<file path="config.mk">
export PLATFORM = asap7
export DESIGN_NAME = exec_stage_mc
export DESIGN_NICKNAME = d
export VERILOG_FILES = /design/src/rtl/exec_pkg.sv /design/src/rtl/exec_stage_mc_alu.sv /design/src/rtl/exec_stage_mc.sv
export SDC_FILE = /design/constraint.sdc
export NUM_CORES = 1
export LEC_CHECK = 0
export BUFFER_PORTS_ARGS = -buffer_cell BUFx2_ASAP7_75t_R
export CAP_MARGIN = 20
export CORE_MARGIN = 0.75
export CORE_UTILIZATION = 59
export CORNER = BC
export CTS_BUF_LIST = BUFx8_ASAP7_75t_R
export DETAILED_ROUTE_END_ITERATION = 10
export GPL_TIMING_DRIVEN = 0
export PLACE_DENSITY = 0.85
export RECOVER_POWER = 100
export SLEW_MARGIN = 20
export SYNTH_ARGS = -nofsm -noshare
export SYNTH_HDL_FRONTEND = slang
export SYNTH_SLANG_ARGS = --single-unit
export TNS_END_PERCENT = 5
</file>
<file path="constraint.sdc">
# times in ps, capacitances in fF
create_clock -name clk -period 660 [get_ports clk]
set_input_delay 33 -clock clk [delete_from_list [all_inputs] [get_ports clk]]
set_output_delay 33 -clock clk [all_outputs]
set_load 5 [all_outputs]
</file>
<file path="src/rtl/exec_pkg.sv">
// Shared types and bufferOut field offsets for the execute stage.
// Optional iterative multiplier is enabled with the EXEC_MUL_EN macro.
package exec_pkg;

  typedef enum logic [3:0] {
    ALU_SUB = 4'd0,
    ALU_ADD = 4'd1,
    ALU_AND = 4'd2,
    ALU_OR  = 4'd3,
    ALU_CMP = 4'd4,
    ALU_SHL = 4'd5,
    ALU_SHR = 4'd6,
    ALU_MUL = 4'd7
  } alu_op_e;

  typedef enum logic [1:0] {
    FWD_RF     = 2'b00,
    FWD_MEM    = 2'b01,
    FWD_WB     = 2'b10,
    FWD_RF_ALT = 2'b11
  } fwd_sel_e;

  typedef enum logic [1:0] {
    MUL_IDLE = 2'd0,
    MUL_BUSY = 2'd1,
    MUL_DONE = 2'd2
  } mul_state_e;

  localparam int unsigned DEF_N  = 24;
  localparam int unsigned DEF_RA = 4;

  // bufferOut field positions, LSB upwards: rd3, Rc, regWrite, memToReg,
  // memWrite, branchFlag, neg, zero, aluResult, opCode, opType.
  function automatic int unsigned rc_lsb(input int unsigned n);
    return n;
  endfunction

  function automatic int unsigned regwrite_bit(input int unsigned n, input int unsigned ra);
    return n + ra;
  endfunction

  function automatic int unsigned neg_bit(input int unsigned n, input int unsigned ra);
    return n + ra + 4;
  endfunction

  function automatic int unsigned zero_bit(input int unsigned n, input int unsigned ra);
    return n + ra + 5;
  endfunction

  function automatic int unsigned res_lsb(input int unsigned n, input int unsigned ra);
    return n + ra + 6;
  endfunction

  function automatic int unsigned opcode_lsb(input int unsigned n, input int unsigned ra);
    return 2 * n + ra + 6;
  endfunction

  function automatic int unsigned optype_lsb(input int unsigned n, input int unsigned ra);
    return 2 * n + ra + 10;
  endfunction

  localparam int unsigned DEF_RES_LSB  = res_lsb(DEF_N, DEF_RA);
  localparam int unsigned DEF_ZERO_BIT = zero_bit(DEF_N, DEF_RA);
  localparam int unsigned DEF_NEG_BIT  = neg_bit(DEF_N, DEF_RA);

endpackage

</file>
<file path="src/rtl/exec_stage_mc_alu.sv">
// Combinational N-bit ALU for single-cycle ops 0-6 with zero/neg flags.
module exec_alu
  import exec_pkg::*;
#(
  parameter int unsigned N = 24
) (
  input  logic [N-1:0] a_i,
  input  logic [N-1:0] b_i,
  input  logic [3:0]   op_i,
  output logic [N-1:0] res_o,
  output logic         zero_o,
  output logic         neg_o
);

  // Result select; unsupported op codes yield zero.
  always_comb begin
    res_o = '0;
    case (op_i)
      ALU_SUB, ALU_CMP: res_o = a_i - b_i;
      ALU_ADD:          res_o = a_i + b_i;
      ALU_AND:          res_o = a_i & b_i;
      ALU_OR:           res_o = a_i | b_i;
      ALU_SHL:          res_o = a_i << b_i[4:0];
      ALU_SHR:          res_o = $signed(a_i) >>> b_i[4:0];
      default:          res_o = '0;
    endcase
  end

  assign zero_o = (res_o == '0);
  assign neg_o  = res_o[N-1];

endmodule

</file>
<file path="src/rtl/exec_stage_mc.sv">
// Execute stage with integrated EX/MEM register.
// Define EXEC_MUL_EN to build the iterative signed multiplier (aluControl 7).
module exec_stage_mc
  import exec_pkg::*;
#(
  parameter  int unsigned N  = 24,
  parameter  int unsigned RA = 4,
  localparam int unsigned BW = 2 * N + RA + 12
) (
  input  logic          clk,
  input  logic          rst,
  input  logic          en,
  input  logic          flush,
  input  logic          in_valid,
  input  logic [1:0]    opType,
  input  logic [3:0]    opCode,
  input  logic [3:0]    aluControl,
  input  logic          immSrc,
  input  logic          branchFlag,
  input  logic          memWrite,
  input  logic          memToReg,
  input  logic          regWrite,
  input  logic [RA-1:0] Rc,
  input  logic [N-1:0]  rd1,
  input  logic [N-1:0]  rd2,
  input  logic [N-1:0]  rd3,
  input  logic [N-1:0]  imm,
  input  logic [N-1:0]  pc,
  input  logic [1:0]    fwdA,
  input  logic [1:0]    fwdB,
  input  logic [N-1:0]  fwd_mem,
  input  logic [N-1:0]  fwd_wb,
  output logic          stall_out,
  output logic          out_valid,
  output logic [BW-1:0] bufferOut
);

  logic [N-1:0]  op_a, op_b, fwd_b_val, st_data, alu_res;
  logic          alu_zero, alu_neg, accept, rw_eff, stall;
  logic [BW-1:0] alu_word, buf_d, buf_q;
  logic          vld_d, vld_q;

  function automatic logic [N-1:0] fwd_pick(input logic [1:0] sel, input logic [N-1:0] rf,
                                            input logic [N-1:0] mem, input logic [N-1:0] wb);
    case (sel)
      FWD_MEM: return mem;
      FWD_WB:  return wb;
      default: return rf;
    endcase
  endfunction

  // Operand selection: forwarding first, then PC / immediate overrides.
  always_comb begin
    op_a      = branchFlag ? pc : fwd_pick(fwdA, rd1, fwd_mem, fwd_wb);
    fwd_b_val = fwd_pick(fwdB, rd2, fwd_mem, fwd_wb);
    op_b      = immSrc ? imm : fwd_b_val;
    st_data   = fwd_pick(fwdB, rd3, fwd_mem, fwd_wb);
  end

  exec_alu #(.N(N)) u_alu (
    .a_i    (op_a),
    .b_i    (op_b),
    .op_i   (aluControl),
    .res_o  (alu_res),
    .zero_o (alu_zero),
    .neg_o  (alu_neg)
  );

  assign accept   = en && in_valid && !stall;
  assign rw_eff   = regWrite && (aluControl != ALU_CMP);
  assign alu_word = {opType, opCode, alu_res, alu_zero, alu_neg, branchFlag,
                     memWrite, memToReg, rw_eff, Rc, st_data};

`ifdef EXEC_MUL_EN
  localparam int unsigned CW       = $clog2(N);
  localparam int unsigned RES_LSB  = res_lsb(N, RA);
  localparam int unsigned ZERO_BIT = zero_bit(N, RA);
  localparam int unsigned NEG_BIT  = neg_bit(N, RA);

  mul_state_e    state_q, state_d;
  logic [CW-1:0] cnt_q, cnt_d;
  logic [N-1:0]  mcand_q, mcand_d, mplier_q, mplier_d, acc_q, acc_d;
  logic [N-1:0]  acc_step, prod, a_mag, b_mag;
  logic          sign_q, sign_d, is_mul;
  logic [BW-1:0] pend_q, pend_d, mul_word;

  assign is_mul   = (aluControl == ALU_MUL);
  assign stall    = (state_q != MUL_IDLE);
  assign a_mag    = op_a[N-1] ? -op_a : op_a;
  assign b_mag    = op_b[N-1] ? -op_b : op_b;
  // cnt_q is the multiplier bit consumed this cycle; MUL_DONE consumes the
  // last bit and registers the result on the same edge.
  assign acc_step = acc_q + (mplier_q[0] ? mcand_q : '0);
  assign prod     = sign_q ? -acc_step : acc_step;

  // Completed product merged into the control fields captured at accept.
  always_comb begin
    mul_word                  = pend_q;
    mul_word[RES_LSB +: N]    = prod;
    mul_word[ZERO_BIT]        = (prod == '0);
    mul_word[NEG_BIT]         = prod[N-1];
  end

  // Multiplier FSM next-state: latch magnitudes, then one shift-add per cycle.
  always_comb begin
    state_d  = state_q;
    cnt_d    = cnt_q;
    mcand_d  = mcand_q;
    mplier_d = mplier_q;
    acc_d    = acc_q;
    sign_d   = sign_q;
    pend_d   = pend_q;
    case (state_q)
      MUL_IDLE: begin
        if (accept && is_mul) begin
          state_d  = MUL_BUSY;
          cnt_d    = '0;
          mcand_d  = a_mag;
          mplier_d = b_mag;
          acc_d    = '0;
          sign_d   = op_a[N-1] ^ op_b[N-1];
          pend_d   = alu_word;
        end
      end
      MUL_BUSY: begin
        acc_d    = acc_step;
        mcand_d  = mcand_q << 1;
        mplier_d = mplier_q >> 1;
        cnt_d    = cnt_q + 1'b1;
        if (cnt_d == CW'(N - 1)) state_d = MUL_DONE;
      end
      MUL_DONE: begin
        state_d = MUL_IDLE;
        cnt_d   = '0;
      end
      default: state_d = MUL_IDLE;
    endcase
  end

  // Multiplier state registers; en=0 holds everything mid-multiply.
  always_ff @(posedge clk) begin
    if (rst) begin
      state_q  <= MUL_IDLE;
      cnt_q    <= '0;
      mcand_q  <= '0;
      mplier_q <= '0;
      acc_q    <= '0;
      sign_q   <= 1'b0;
      pend_q   <= '0;
    end else if (flush) begin
      state_q <= MUL_IDLE;
      cnt_q   <= '0;
    end else if (en) begin
      state_q  <= state_d;
      cnt_q    <= cnt_d;
      mcand_q  <= mcand_d;
      mplier_q <= mplier_d;
      acc_q    <= acc_d;
      sign_q   <= sign_d;
      pend_q   <= pend_d;
    end
  end

  // Output word: finished product, a single-cycle op, or a bubble.
  always_comb begin
    buf_d = '0;
    vld_d = 1'b0;
    if (state_q == MUL_DONE) begin
      buf_d = mul_word;
      vld_d = 1'b1;
    end else if (accept && !is_mul) begin
      buf_d = alu_word;
      vld_d = 1'b1;
    end
  end
`else
  assign stall = 1'b0;

  // Output word: accepted op or a bubble.
  always_comb begin
    buf_d = '0;
    vld_d = 1'b0;
    if (accept) begin
      buf_d = alu_word;
      vld_d = 1'b1;
    end
  end
`endif

  // EX/MEM pipeline register.
  always_ff @(posedge clk) begin
    if (rst || flush) begin
      buf_q <= '0;
      vld_q <= 1'b0;
    end else if (en) begin
      buf_q <= buf_d;
      vld_q <= vld_d;
    end
  end

  assign stall_out = stall;
  assign out_valid = vld_q;
  assign bufferOut = buf_q;

endmodule

</file>
==> metrics.txt, run 1 <==
# TYPE chip_impl_metric gauge
chip_impl_info{name="cts_root_buf",value="BUFx8_ASAP7_75t_R"} 1
chip_impl_metric{name="syn_avg_cell_area",unit="um^2"} 0.111
chip_impl_metric{name="placement.io_buffers",unit=""} 254
chip_impl_info{name="holdCritStartpoint",value="flush"} 1
chip_impl_metric{name="track_usage",unit=""} 0.186
chip_impl_metric{name="final_max_slew_viol_count",unit=""} 0
chip_impl_metric{name="dpl_worst_slack",unit="ps"} 1.96
chip_impl_metric{name="critPathMaxFanout",unit=""} 10
chip_impl_metric{name="fillers",unit=""} 1599
chip_impl_metric{name="hpwl",unit="mm"} 4.62
chip_impl_metric{name="m3_wirelength",unit="mm"} 2.51
chip_impl_info{name="most_common_cell_after_layout_fill_and_taps_aside",value="BUFx2_ASAP7_75t_R"} 1
chip_impl_metric{name="tns",unit="ps"} 0
chip_impl_metric{name="synth_seq_area_share",unit=""} 0.108
chip_impl_metric{name="number_of_sinks_on_the_clock_net",unit=""} 64
chip_impl_metric{name="finalSetupViolations",unit=""} 0
chip_impl_metric{name="count_of_inserted_antenna_diode_cells",unit=""} 0
chip_impl_metric{name="clkTransAtPathRegs",unit="ps"} 13
chip_impl_metric{name="final_estimated_routing_congestion_in_global_placement",unit=""} 0.723
chip_impl_metric{name="final_min_period_over_clock_period",unit=""} 0.943
chip_impl_metric{name="coreArea",unit="um^2"} 291
chip_impl_metric{name="chipHeight",unit="um"} 18.6
chip_impl_metric{name="num_rows",unit=""} 63
chip_impl_metric{name="wirelength_m2",unit="mm"} 1.61
chip_impl_metric{name="worst_ep_arrival_time",unit="ps"} 655
chip_impl_metric{name="floorplan.die_area",unit="um^2"} 348
chip_impl_info{name="status",value="finished clean"} 1
chip_impl_metric{name="starting_density",unit=""} 0.596
chip_impl_info{name="startpoint_type",value="primary input"} 1
chip_impl_metric{name="average_routed_wire_per_standard_cell",unit="um"} 2.80
chip_impl_metric{name="io_pins",unit=""} 262
chip_impl_metric{name="ys_seq_elements",unit=""} 64
chip_impl_metric{name="synth-async-reset-ratio",unit=""} 0
chip_impl_metric{name="detailedRoute.firstIterationViolations",unit=""} 527
chip_impl_info{name="endpoint_kind",value="register"} 1
chip_impl_metric{name="yosysWarningCount",unit=""} 1
chip_impl_metric{name="worstMarginPinSlew",unit="ps"} 108
chip_impl_metric{name="power.density",unit="mW/mm^2"} 4320
chip_impl_metric{name="slew_headroom",unit=""} 0.662
chip_impl_metric{name="cts_inserted_buffers",unit=""} 9
chip_impl_metric{name="post_synth_instance_area",unit="um^2"} 173
chip_impl_metric{name="drv.max_cap_violation_count",unit=""} 0
chip_impl_metric{name="route.antenna.remaining_nets",unit=""} 0
chip_impl_metric{name="route.detailed.drc",unit=""} 0
chip_impl_info{name="primary_flip_flop_cell_chosen_by_synthesis_mapping",value="DFFHQNx1_ASAP7_75t_R"} 1
chip_impl_info{name="grt_setup_unrepaired",value="false"} 1
chip_impl_metric{name="hold-worst-slack",unit="ps"} 13.4
chip_impl_metric{name="area_growth",unit="%"} 14.0
chip_impl_metric{name="fin_nets",unit=""} 2025
chip_impl_metric{name="grt_start_max_net_pins",unit=""} 12
chip_impl_metric{name="m4_wirelength",unit="mm"} 1.04
chip_impl_info{name="layout_common_cells",value="BUFx2_ASAP7_75t_R, INVx1_ASAP7_75t_R, NAND2x1_ASAP7_75t_R"} 1
chip_impl_metric{name="routed_wl",unit="mm"} 5.48
chip_impl_metric{name="grt.overflow.total",unit=""} 0
chip_impl_info{name="hp_class",value="in2reg"} 1
chip_impl_info{name="critical_path.startpoint",value="fwdB[0]"} 1
chip_impl_info{name="tritoncts",value="built"} 1
chip_impl_metric{name="power.static_leakage",unit="nW"} 129
chip_impl_metric{name="postSynthNetCount",unit=""} 1758
chip_impl_metric{name="max-clock-path-buffers",unit=""} 2
chip_impl_info{name="reg2reg_from",value="bufferOut[49]"} 1
chip_impl_metric{name="clk-insertion-delay-late",unit="ps"} 41
chip_impl_metric{name="h_tree_levels",unit=""} 3
chip_impl_metric{name="fmaxAchievable",unit="MHz"} 1610
chip_impl_metric{name="global_route_wire_length_before_repair",unit="mm"} 8.10
chip_impl_metric{name="layout-drive-gt1-share",unit=""} 0.547
chip_impl_metric{name="finalWorstPathRequiredPeriod",unit="ps"} 622
chip_impl_metric{name="firstDrtPassIters",unit=""} 4
chip_impl_metric{name="die_width",unit="um"} 18.6
chip_impl_metric{name="critPathRequiredTime",unit="ps"} 693
chip_impl_metric{name="vdd.ir_drop.worst",unit="uV"} 1370
chip_impl_metric{name="hold_viol_final",unit=""} 0
chip_impl_info{name="uppermost_metal_layer_occupied_by_signal_nets",value="M6"} 1
chip_impl_metric{name="post-route-worst-setup-slack",unit="ps"} 37.8
chip_impl_metric{name="syn-instance-count",unit=""} 1560
chip_impl_metric{name="via_count_of_the_first_global_routing_pass",unit=""} 15400
chip_impl_metric{name="synth_cell_type_count",unit=""} 50
chip_impl_metric{name="route.vias.total",unit=""} 17400
chip_impl_metric{name="fin_skew",unit="ps"} 0
chip_impl_info{name="worstSetupPathType",value="in2reg"} 1
chip_impl_metric{name="detail_route.vias_per_cell",unit=""} 8.91
[timing repair]
action / 4_1_cts / 5_1_grt
endpoints found under the setup margin: 0 / 0
endpoints found under the hold margin: 1 / 0
gates resized for setup: 0 / 0
setup buffers: 0 / 0
hold buffers: 2 / 0
[critical path: stages]
cell and delay (ps):
BUFx2_ASAP7_75t_R 17, INVx1_ASAP7_75t_R 14, BUFx2_ASAP7_75t_R 27, OA211x2_ASAP7_75t_R 28, AOI221x1_ASAP7_75t_R 26, BUFx2_ASAP7_75t_R 35
BUFx2_ASAP7_75t_R 31, BUFx2_ASAP7_75t_R 29, BUFx2_ASAP7_75t_R 32, XNOR2x2_ASAP7_75t_R 33, FAx1_ASAP7_75t_R 27, FAx1_ASAP7_75t_R 29
MAJx2_ASAP7_75t_R 27, MAJx2_ASAP7_75t_R 21, AO32x1_ASAP7_75t_R 22, BUFx2_ASAP7_75t_R 21, AO21x1_ASAP7_75t_R 29, AOI211x1_ASAP7_75t_R 21
AND5x1_ASAP7_75t_R 32, AND5x2_ASAP7_75t_R 29, AND5x1_ASAP7_75t_R 30, AND5x1_ASAP7_75t_R 30, AO33x2_ASAP7_75t_R 21
[power breakdown]
group          total [mW]  switching (mW)  internal, mW  leakage [nW]
clock               0.127          0.0612        0.0657          1.66
sequential          0.153         0.00201         0.151          10.5
combinational       0.575           0.306         0.269           117
[cell type report]
class	instances	area (um^2)	area share
Multi-Input combinational cell	1211	138	0.697
Sequential cell	64	18.7	0.0944
Timing Repair Buffer	256	18.7	0.0944
Buffer	129	10.0	0.0507
Inverter	155	6.81	0.0344
Tap cell	126	3.67	0.0186
Clock buffer	9	1.57	0.00796
Clock inverter	6	0.437	0.00221
Tie cell	1	0.0437	0.000221
[logic make-up after synthesis]
group	share of synthesized area
and+or+nand+nor	0.279
DFF	0.108
other	0.000252
buffers and inverters	0.0975
AOI/OAI and AO/OA	0.438
xor gates and xnor gates	0.0481
adders and majority gates	0.0296
[state kept, by name (all words and copies together), names as in the netlist]
signal     cells
bufferOut     63
out_valid      1
[through the flow]
step,instance area [um^2],instances,power (mW),util
floorplan,173,1560,0.623,-
global placement,196,1940,0.715,0.672
detailed placement,196,1940,0.720,0.672
CTS,198,1957,0.844,0.679
global route,198,1957,0.873,0.679
finish,198,1957,0.854,0.679
[synthesized netlist by cell type, types with 6 or more instances]
master,count,area [um^2]
AO31x2_ASAP7_75t_R,8,1.87
AND3x1_ASAP7_75t_R,60,5.25
NOR3x1_ASAP7_75t_R,6,0.962
OR3x1_ASAP7_75t_R,23,2.01
AO32x1_ASAP7_75t_R,21,2.45
MAJx2_ASAP7_75t_R,36,4.72
AOI22x1_ASAP7_75t_R,7,1.02
AND4x1_ASAP7_75t_R,15,1.53
XOR2x2_ASAP7_75t_R,18,2.89
AO21x1_ASAP7_75t_R,82,7.17
AO33x2_ASAP7_75t_R,8,1.17
AO222x2_ASAP7_75t_R,10,1.75
AND2x2_ASAP7_75t_R,115,10.1
XNOR2x2_ASAP7_75t_R,34,5.45
OAI21x1_ASAP7_75t_R,17,1.98
AOI211x1_ASAP7_75t_R,20,3.50
NAND2x1_ASAP7_75t_R,132,11.5
AO221x1_ASAP7_75t_R,32,4.67
OR2x2_ASAP7_75t_R,89,7.79
OA211x2_ASAP7_75t_R,128,14.9
NOR2x1_ASAP7_75t_R,58,5.07
NAND3x1_ASAP7_75t_R,7,1.12
OAI22x1_ASAP7_75t_R,14,2.04
OA21x2_ASAP7_75t_R,124,12.7
AND5x1_ASAP7_75t_R,6,0.700
BUFx3_ASAP7_75t_R,9,0.787
BUFx2_ASAP7_75t_R,112,8.16
INVx1_ASAP7_75t_R,153,6.69
AO22x1_ASAP7_75t_R,18,2.36
AOI21x1_ASAP7_75t_R,30,3.50
BUFx6f_ASAP7_75t_R,7,1.02
DFFHQNx1_ASAP7_75t_R,64,18.7
AOI221x1_ASAP7_75t_R,49,10.0
OA31x2_ASAP7_75t_R,14,3.06
OR4x1_ASAP7_75t_R,7,0.714
[final timing paths]
check / slack, ps / cells after the start / endpoint
worst max-delay path: 38 / 23 / bufferOut[33]
worst min register to register: 47 / 2 / bufferOut[45]
worst min-delay path: 13 / 3 / bufferOut[49]
worst max register to register: 571 / 3 / bufferOut[49]
[per-layer routing]
| metal | global-route usage | vias to the layer above |
|---|---|---|
| M4 | 0.0690 | 343 |
| M1 | - | 6213 |
| M7 | 0 | - |
| M3 | 0.367 | 2009 |
| M2 | 0.412 | 8874 |
| M6 | 0 | 0 |
| M5 | 0.0595 | 2 |
No activity file was read; power rests on OpenSTA's default activity.
==> run 2: changes to the inputs <==
--- a/config.mk
+++ b/config.mk
@@ -5,15 +5,16 @@
 export SDC_FILE = /design/constraint.sdc
 export NUM_CORES = 1
 export LEC_CHECK = 0
+export ABC_AREA = 1
 export BUFFER_PORTS_ARGS = -buffer_cell BUFx2_ASAP7_75t_R
 export CAP_MARGIN = 20
 export CORE_MARGIN = 0.75
-export CORE_UTILIZATION = 59
+export CORE_UTILIZATION = 47
 export CORNER = BC
 export CTS_BUF_LIST = BUFx8_ASAP7_75t_R
 export DETAILED_ROUTE_END_ITERATION = 10
 export GPL_TIMING_DRIVEN = 0
-export PLACE_DENSITY = 0.85
+export PLACE_DENSITY = 0.7
 export RECOVER_POWER = 100
 export SLEW_MARGIN = 20
 export SYNTH_ARGS = -nofsm -noshare
==> run 2 against run 1 <==
Synthesized cell count rose by 19%. Count of clock-buffer cells in the layout did not move. First-iteration DRC count fell by 39%. Setup slack improved by 110 ps. Utilization fell by 14 points. Critical path type unchanged. Largest power group unchanged.
==> metrics.txt, run 2 <==
# TYPE chip_impl_metric gauge
chip_impl_metric{name="routed_wl",unit="mm"} 5.88
chip_impl_info{name="endpoint_kind",value="register"} 1
chip_impl_metric{name="max_ffs_per_register",unit=""} 63
chip_impl_metric{name="postSynthNetCount",unit=""} 2056
chip_impl_metric{name="synth_cell_type_count",unit=""} 41
chip_impl_metric{name="finalSetupViolations",unit=""} 0
chip_impl_info{name="hp_class",value="in2reg"} 1
chip_impl_metric{name="placement.io_buffers",unit=""} 255
chip_impl_metric{name="track_usage",unit=""} 0.152
chip_impl_metric{name="firstDrtPassIters",unit=""} 4
chip_impl_metric{name="final_estimated_routing_congestion_in_global_placement",unit=""} 0.688
chip_impl_metric{name="post-route-worst-setup-slack",unit="ps"} 150
chip_impl_metric{name="max-clock-path-buffers",unit=""} 2
chip_impl_metric{name="chipHeight",unit="um"} 21.4
chip_impl_metric{name="post_synth_fa_ha_maj_area_fraction",unit=""} 0.00361
chip_impl_info{name="most_common_cell_after_layout_fill_and_taps_aside",value="BUFx2_ASAP7_75t_R"} 1
chip_impl_metric{name="yosysTopAreaCellShare",unit=""} 0.144
chip_impl_info{name="startpoint_type",value="primary input"} 1
chip_impl_metric{name="syn-instance-count",unit=""} 1858
chip_impl_metric{name="dpl_worst_slack",unit="ps"} 137
chip_impl_metric{name="global_route_wire_length_before_repair",unit="mm"} 8.66
chip_impl_metric{name="h_tree_levels",unit=""} 3
chip_impl_metric{name="post-cts-setup-buffer-count",unit=""} 0
chip_impl_metric{name="cts_inserted_buffers",unit=""} 9
chip_impl_metric{name="die_width",unit="um"} 21.4
chip_impl_metric{name="post_synth_xor_area_fraction",unit=""} 0.0174
chip_impl_metric{name="average_routed_wire_per_standard_cell",unit="um"} 2.59
chip_impl_metric{name="drv.max_cap_violation_count",unit=""} 0
chip_impl_metric{name="worstMarginPinSlew",unit="ps"} 89.0
chip_impl_metric{name="power.static_leakage",unit="nW"} 127
chip_impl_metric{name="grt.overflow.total",unit=""} 0
chip_impl_metric{name="final_min_period_over_clock_period",unit=""} 0.773
chip_impl_metric{name="vdd.ir_drop.worst",unit="uV"} 1490
chip_impl_info{name="tritoncts",value="built"} 1
chip_impl_info{name="layout_common_cells",value="BUFx2_ASAP7_75t_R, NAND2x1_ASAP7_75t_R, INVx1_ASAP7_75t_R"} 1
chip_impl_metric{name="wirelength_m2",unit="mm"} 1.97
chip_impl_metric{name="cts.hold.buffers_added",unit=""} 0
chip_impl_metric{name="m3_wirelength",unit="mm"} 2.79
chip_impl_info{name="status",value="finished clean"} 1
chip_impl_metric{name="num_rows",unit=""} 73
chip_impl_metric{name="critPathRequiredTime",unit="ps"} 691
chip_impl_info{name="worstSetupPathType",value="in2reg"} 1
chip_impl_metric{name="fin_nets",unit=""} 2322
chip_impl_info{name="synth_most_common_cell",value="NAND2x1_ASAP7_75t_R"} 1
chip_impl_metric{name="synth-async-reset-ratio",unit=""} 0
chip_impl_metric{name="ys_seq_elements",unit=""} 64
chip_impl_metric{name="route.vias.total",unit=""} 17800
chip_impl_metric{name="resized_after_cts",unit=""} 0
chip_impl_metric{name="final_core_utilization",unit=""} 0.540
chip_impl_metric{name="worst_ep_arrival_time",unit="ps"} 541
chip_impl_metric{name="grt_start_max_net_pins",unit=""} 14
chip_impl_metric{name="hold_viol_final",unit=""} 0
chip_impl_metric{name="finalWorstPathRequiredPeriod",unit="ps"} 510
chip_impl_info{name="synth.area.top_cells",value="NAND2x1_ASAP7_75t_R, AOI21x1_ASAP7_75t_R, NOR2x1_ASAP7_75t_R"} 1
chip_impl_metric{name="yosysWarningCount",unit=""} 1
chip_impl_metric{name="power.density",unit="mW/mm^2"} 4220
chip_impl_info{name="synth.largest_area_cell",value="NAND2x1_ASAP7_75t_R"} 1
chip_impl_info{name="grt_setup_unrepaired",value="false"} 1
chip_impl_metric{name="fmaxAchievable",unit="MHz"} 1960
chip_impl_metric{name="detail_route.vias_per_cell",unit=""} 7.81
chip_impl_metric{name="clkTransAtPathRegs",unit="ps"} 15
chip_impl_info{name="primary_flip_flop_cell_chosen_by_synthesis_mapping",value="DFFHQNx1_ASAP7_75t_R"} 1
chip_impl_metric{name="tns",unit="ps"} 0
chip_impl_metric{name="layout-drive-gt1-share",unit=""} 0.241
chip_impl_metric{name="count_of_inserted_antenna_diode_cells",unit=""} 0
chip_impl_metric{name="starting_density",unit=""} 0.475
chip_impl_metric{name="fin_skew",unit="ps"} 0
chip_impl_metric{name="syn_avg_cell_area",unit="um^2"} 0.0999
chip_impl_metric{name="synth_seq_area_share",unit=""} 0.101
chip_impl_metric{name="number_of_sinks_on_the_clock_net",unit=""} 64
chip_impl_metric{name="simple_gate_share_of_the_synthesized_area",unit=""} 0.360
chip_impl_metric{name="clk-insertion-delay-late",unit="ps"} 44
chip_impl_metric{name="synth_compound_area_frac",unit=""} 0.415
chip_impl_metric{name="via_count_of_the_first_global_routing_pass",unit=""} 16100
chip_impl_metric{name="hpwl",unit="mm"} 5.11
chip_impl_metric{name="detailedRoute.firstIterationViolations",unit=""} 319
chip_impl_info{name="combinational_family_with_the_most_area_after_synthesis",value="compound AO/OA/AOI/OAI gates"} 1
chip_impl_metric{name="route.antenna.remaining_nets",unit=""} 0
chip_impl_info{name="cts_root_buf",value="BUFx8_ASAP7_75t_R"} 1
chip_impl_info{name="uppermost_metal_layer_occupied_by_signal_nets",value="M6"} 1
chip_impl_metric{name="coreArea",unit="um^2"} 391
chip_impl_metric{name="slew_headroom",unit=""} 0.722
chip_impl_metric{name="area_growth",unit="%"} 13.6
chip_impl_metric{name="final_max_slew_viol_count",unit=""} 0
chip_impl_metric{name="route.detailed.drc",unit=""} 0
chip_impl_metric{name="post_synth_instance_area",unit="um^2"} 186
chip_impl_info{name="yosys-top-cells-count",value="NAND2x1_ASAP7_75t_R, INVx1_ASAP7_75t_R, NOR2x1_ASAP7_75t_R"} 1
chip_impl_metric{name="m4_wirelength",unit="um"} 815
chip_impl_metric{name="floorplan.die_area",unit="um^2"} 457
chip_impl_metric{name="io_pins",unit=""} 262
chip_impl_metric{name="critPathMaxFanout",unit=""} 10
-- run 2: stage by stage --
stage / hold WS [ps] / power (mW) / cells / cell area [um^2]
after CTS: 8.12 / 0.882 / 2275 / 211
after detailed placement: 45.6 / 0.744 / 2259 / 208
after global placement: 45.4 / 0.739 / 2259 / 208
final: 9.36 / 0.888 / 2275 / 211
after global routing: 9.06 / 0.914 / 2275 / 211
after floorplan: 44.6 / 0.642 / 1858 / 186
-- run 2: per-layer routing --
metal	vias up	GRT usage
M1	6670	-
M2	9348	0.342
M3	1463	0.306
M4	276	0.0463
M5	10	0.0454
M6	0	0
M7	-	0
-- run 2: power breakdown --
group / switching [mW] / internal [mW] / total, mW
registers: 0.000813 / 0.150 / 0.151
logic: 0.387 / 0.208 / 0.595
clock network: 0.0728 / 0.0693 / 0.142
total: 0.460 / 0.428 / 0.888
-- run 2: path summary, 6_finish.rpt --
kind                               startpoint       endpoint  slack (ps)  cells after the start
worst min-delay path                 memToReg  bufferOut[29]           9                      3
worst min register to register  bufferOut[35]  bufferOut[35]          46                      3
worst max-delay path                  fwdB[0]  bufferOut[33]         150                     27
worst max register to register  bufferOut[57]  bufferOut[57]         573                      3
-- run 2: area by class of cell --
| type | count | area [um^2] |
|---|---|---|
| plain buffers | 101 | 7.64 |
| well taps | 146 | 4.26 |
| tie cells | 1 | 0.0437 |
| inverters | 258 | 11.4 |
| clock inverters | 7 | 0.889 |
| fillers | 2196 | 180 |
| repair buffers | 255 | 18.6 |
| clock buffers | 9 | 1.57 |
| multi-input cells | 1434 | 148 |
| flip-flops and latches | 64 | 18.7 |
-- run 2: logic make-up after synthesis --
family          after synthesis
compound gates              682
xor+xnor                     20
fa+ha+maj                     4
buf+inv                     359
flops                        64
other cells                   1
simple gates                728
-- run 2: critical path, stage by stage --
cell,delay [ps]
BUFx2_ASAP7_75t_R,19
INVx1_ASAP7_75t_R,23
NOR2x1_ASAP7_75t_R,23
BUFx2_ASAP7_75t_R,31
AOI22x1_ASAP7_75t_R,21
AOI21x1_ASAP7_75t_R,15
BUFx2_ASAP7_75t_R,31
BUFx2_ASAP7_75t_R,36
NAND2x1_ASAP7_75t_R,15
XOR2x2_ASAP7_75t_R,25
FAx1_ASAP7_75t_R,36
NOR2x1_ASAP7_75t_R,19
OAI21x1_ASAP7_75t_R,15
OAI21x1_ASAP7_75t_R,13
INVx1_ASAP7_75t_R,11
NOR2x1_ASAP7_75t_R,12
OAI21x1_ASAP7_75t_R,24
NOR3x1_ASAP7_75t_R,23
NOR2x1_ASAP7_75t_R,17
NOR2x1_ASAP7_75t_R,15
NOR2x1_ASAP7_75t_R,11
AOI21x1_ASAP7_75t_R,8
AOI21x1_ASAP7_75t_R,14
NAND2x1_ASAP7_75t_R,9
NOR2x1_ASAP7_75t_R,10
NAND3x1_ASAP7_75t_R,9
AOI21x1_ASAP7_75t_R,9
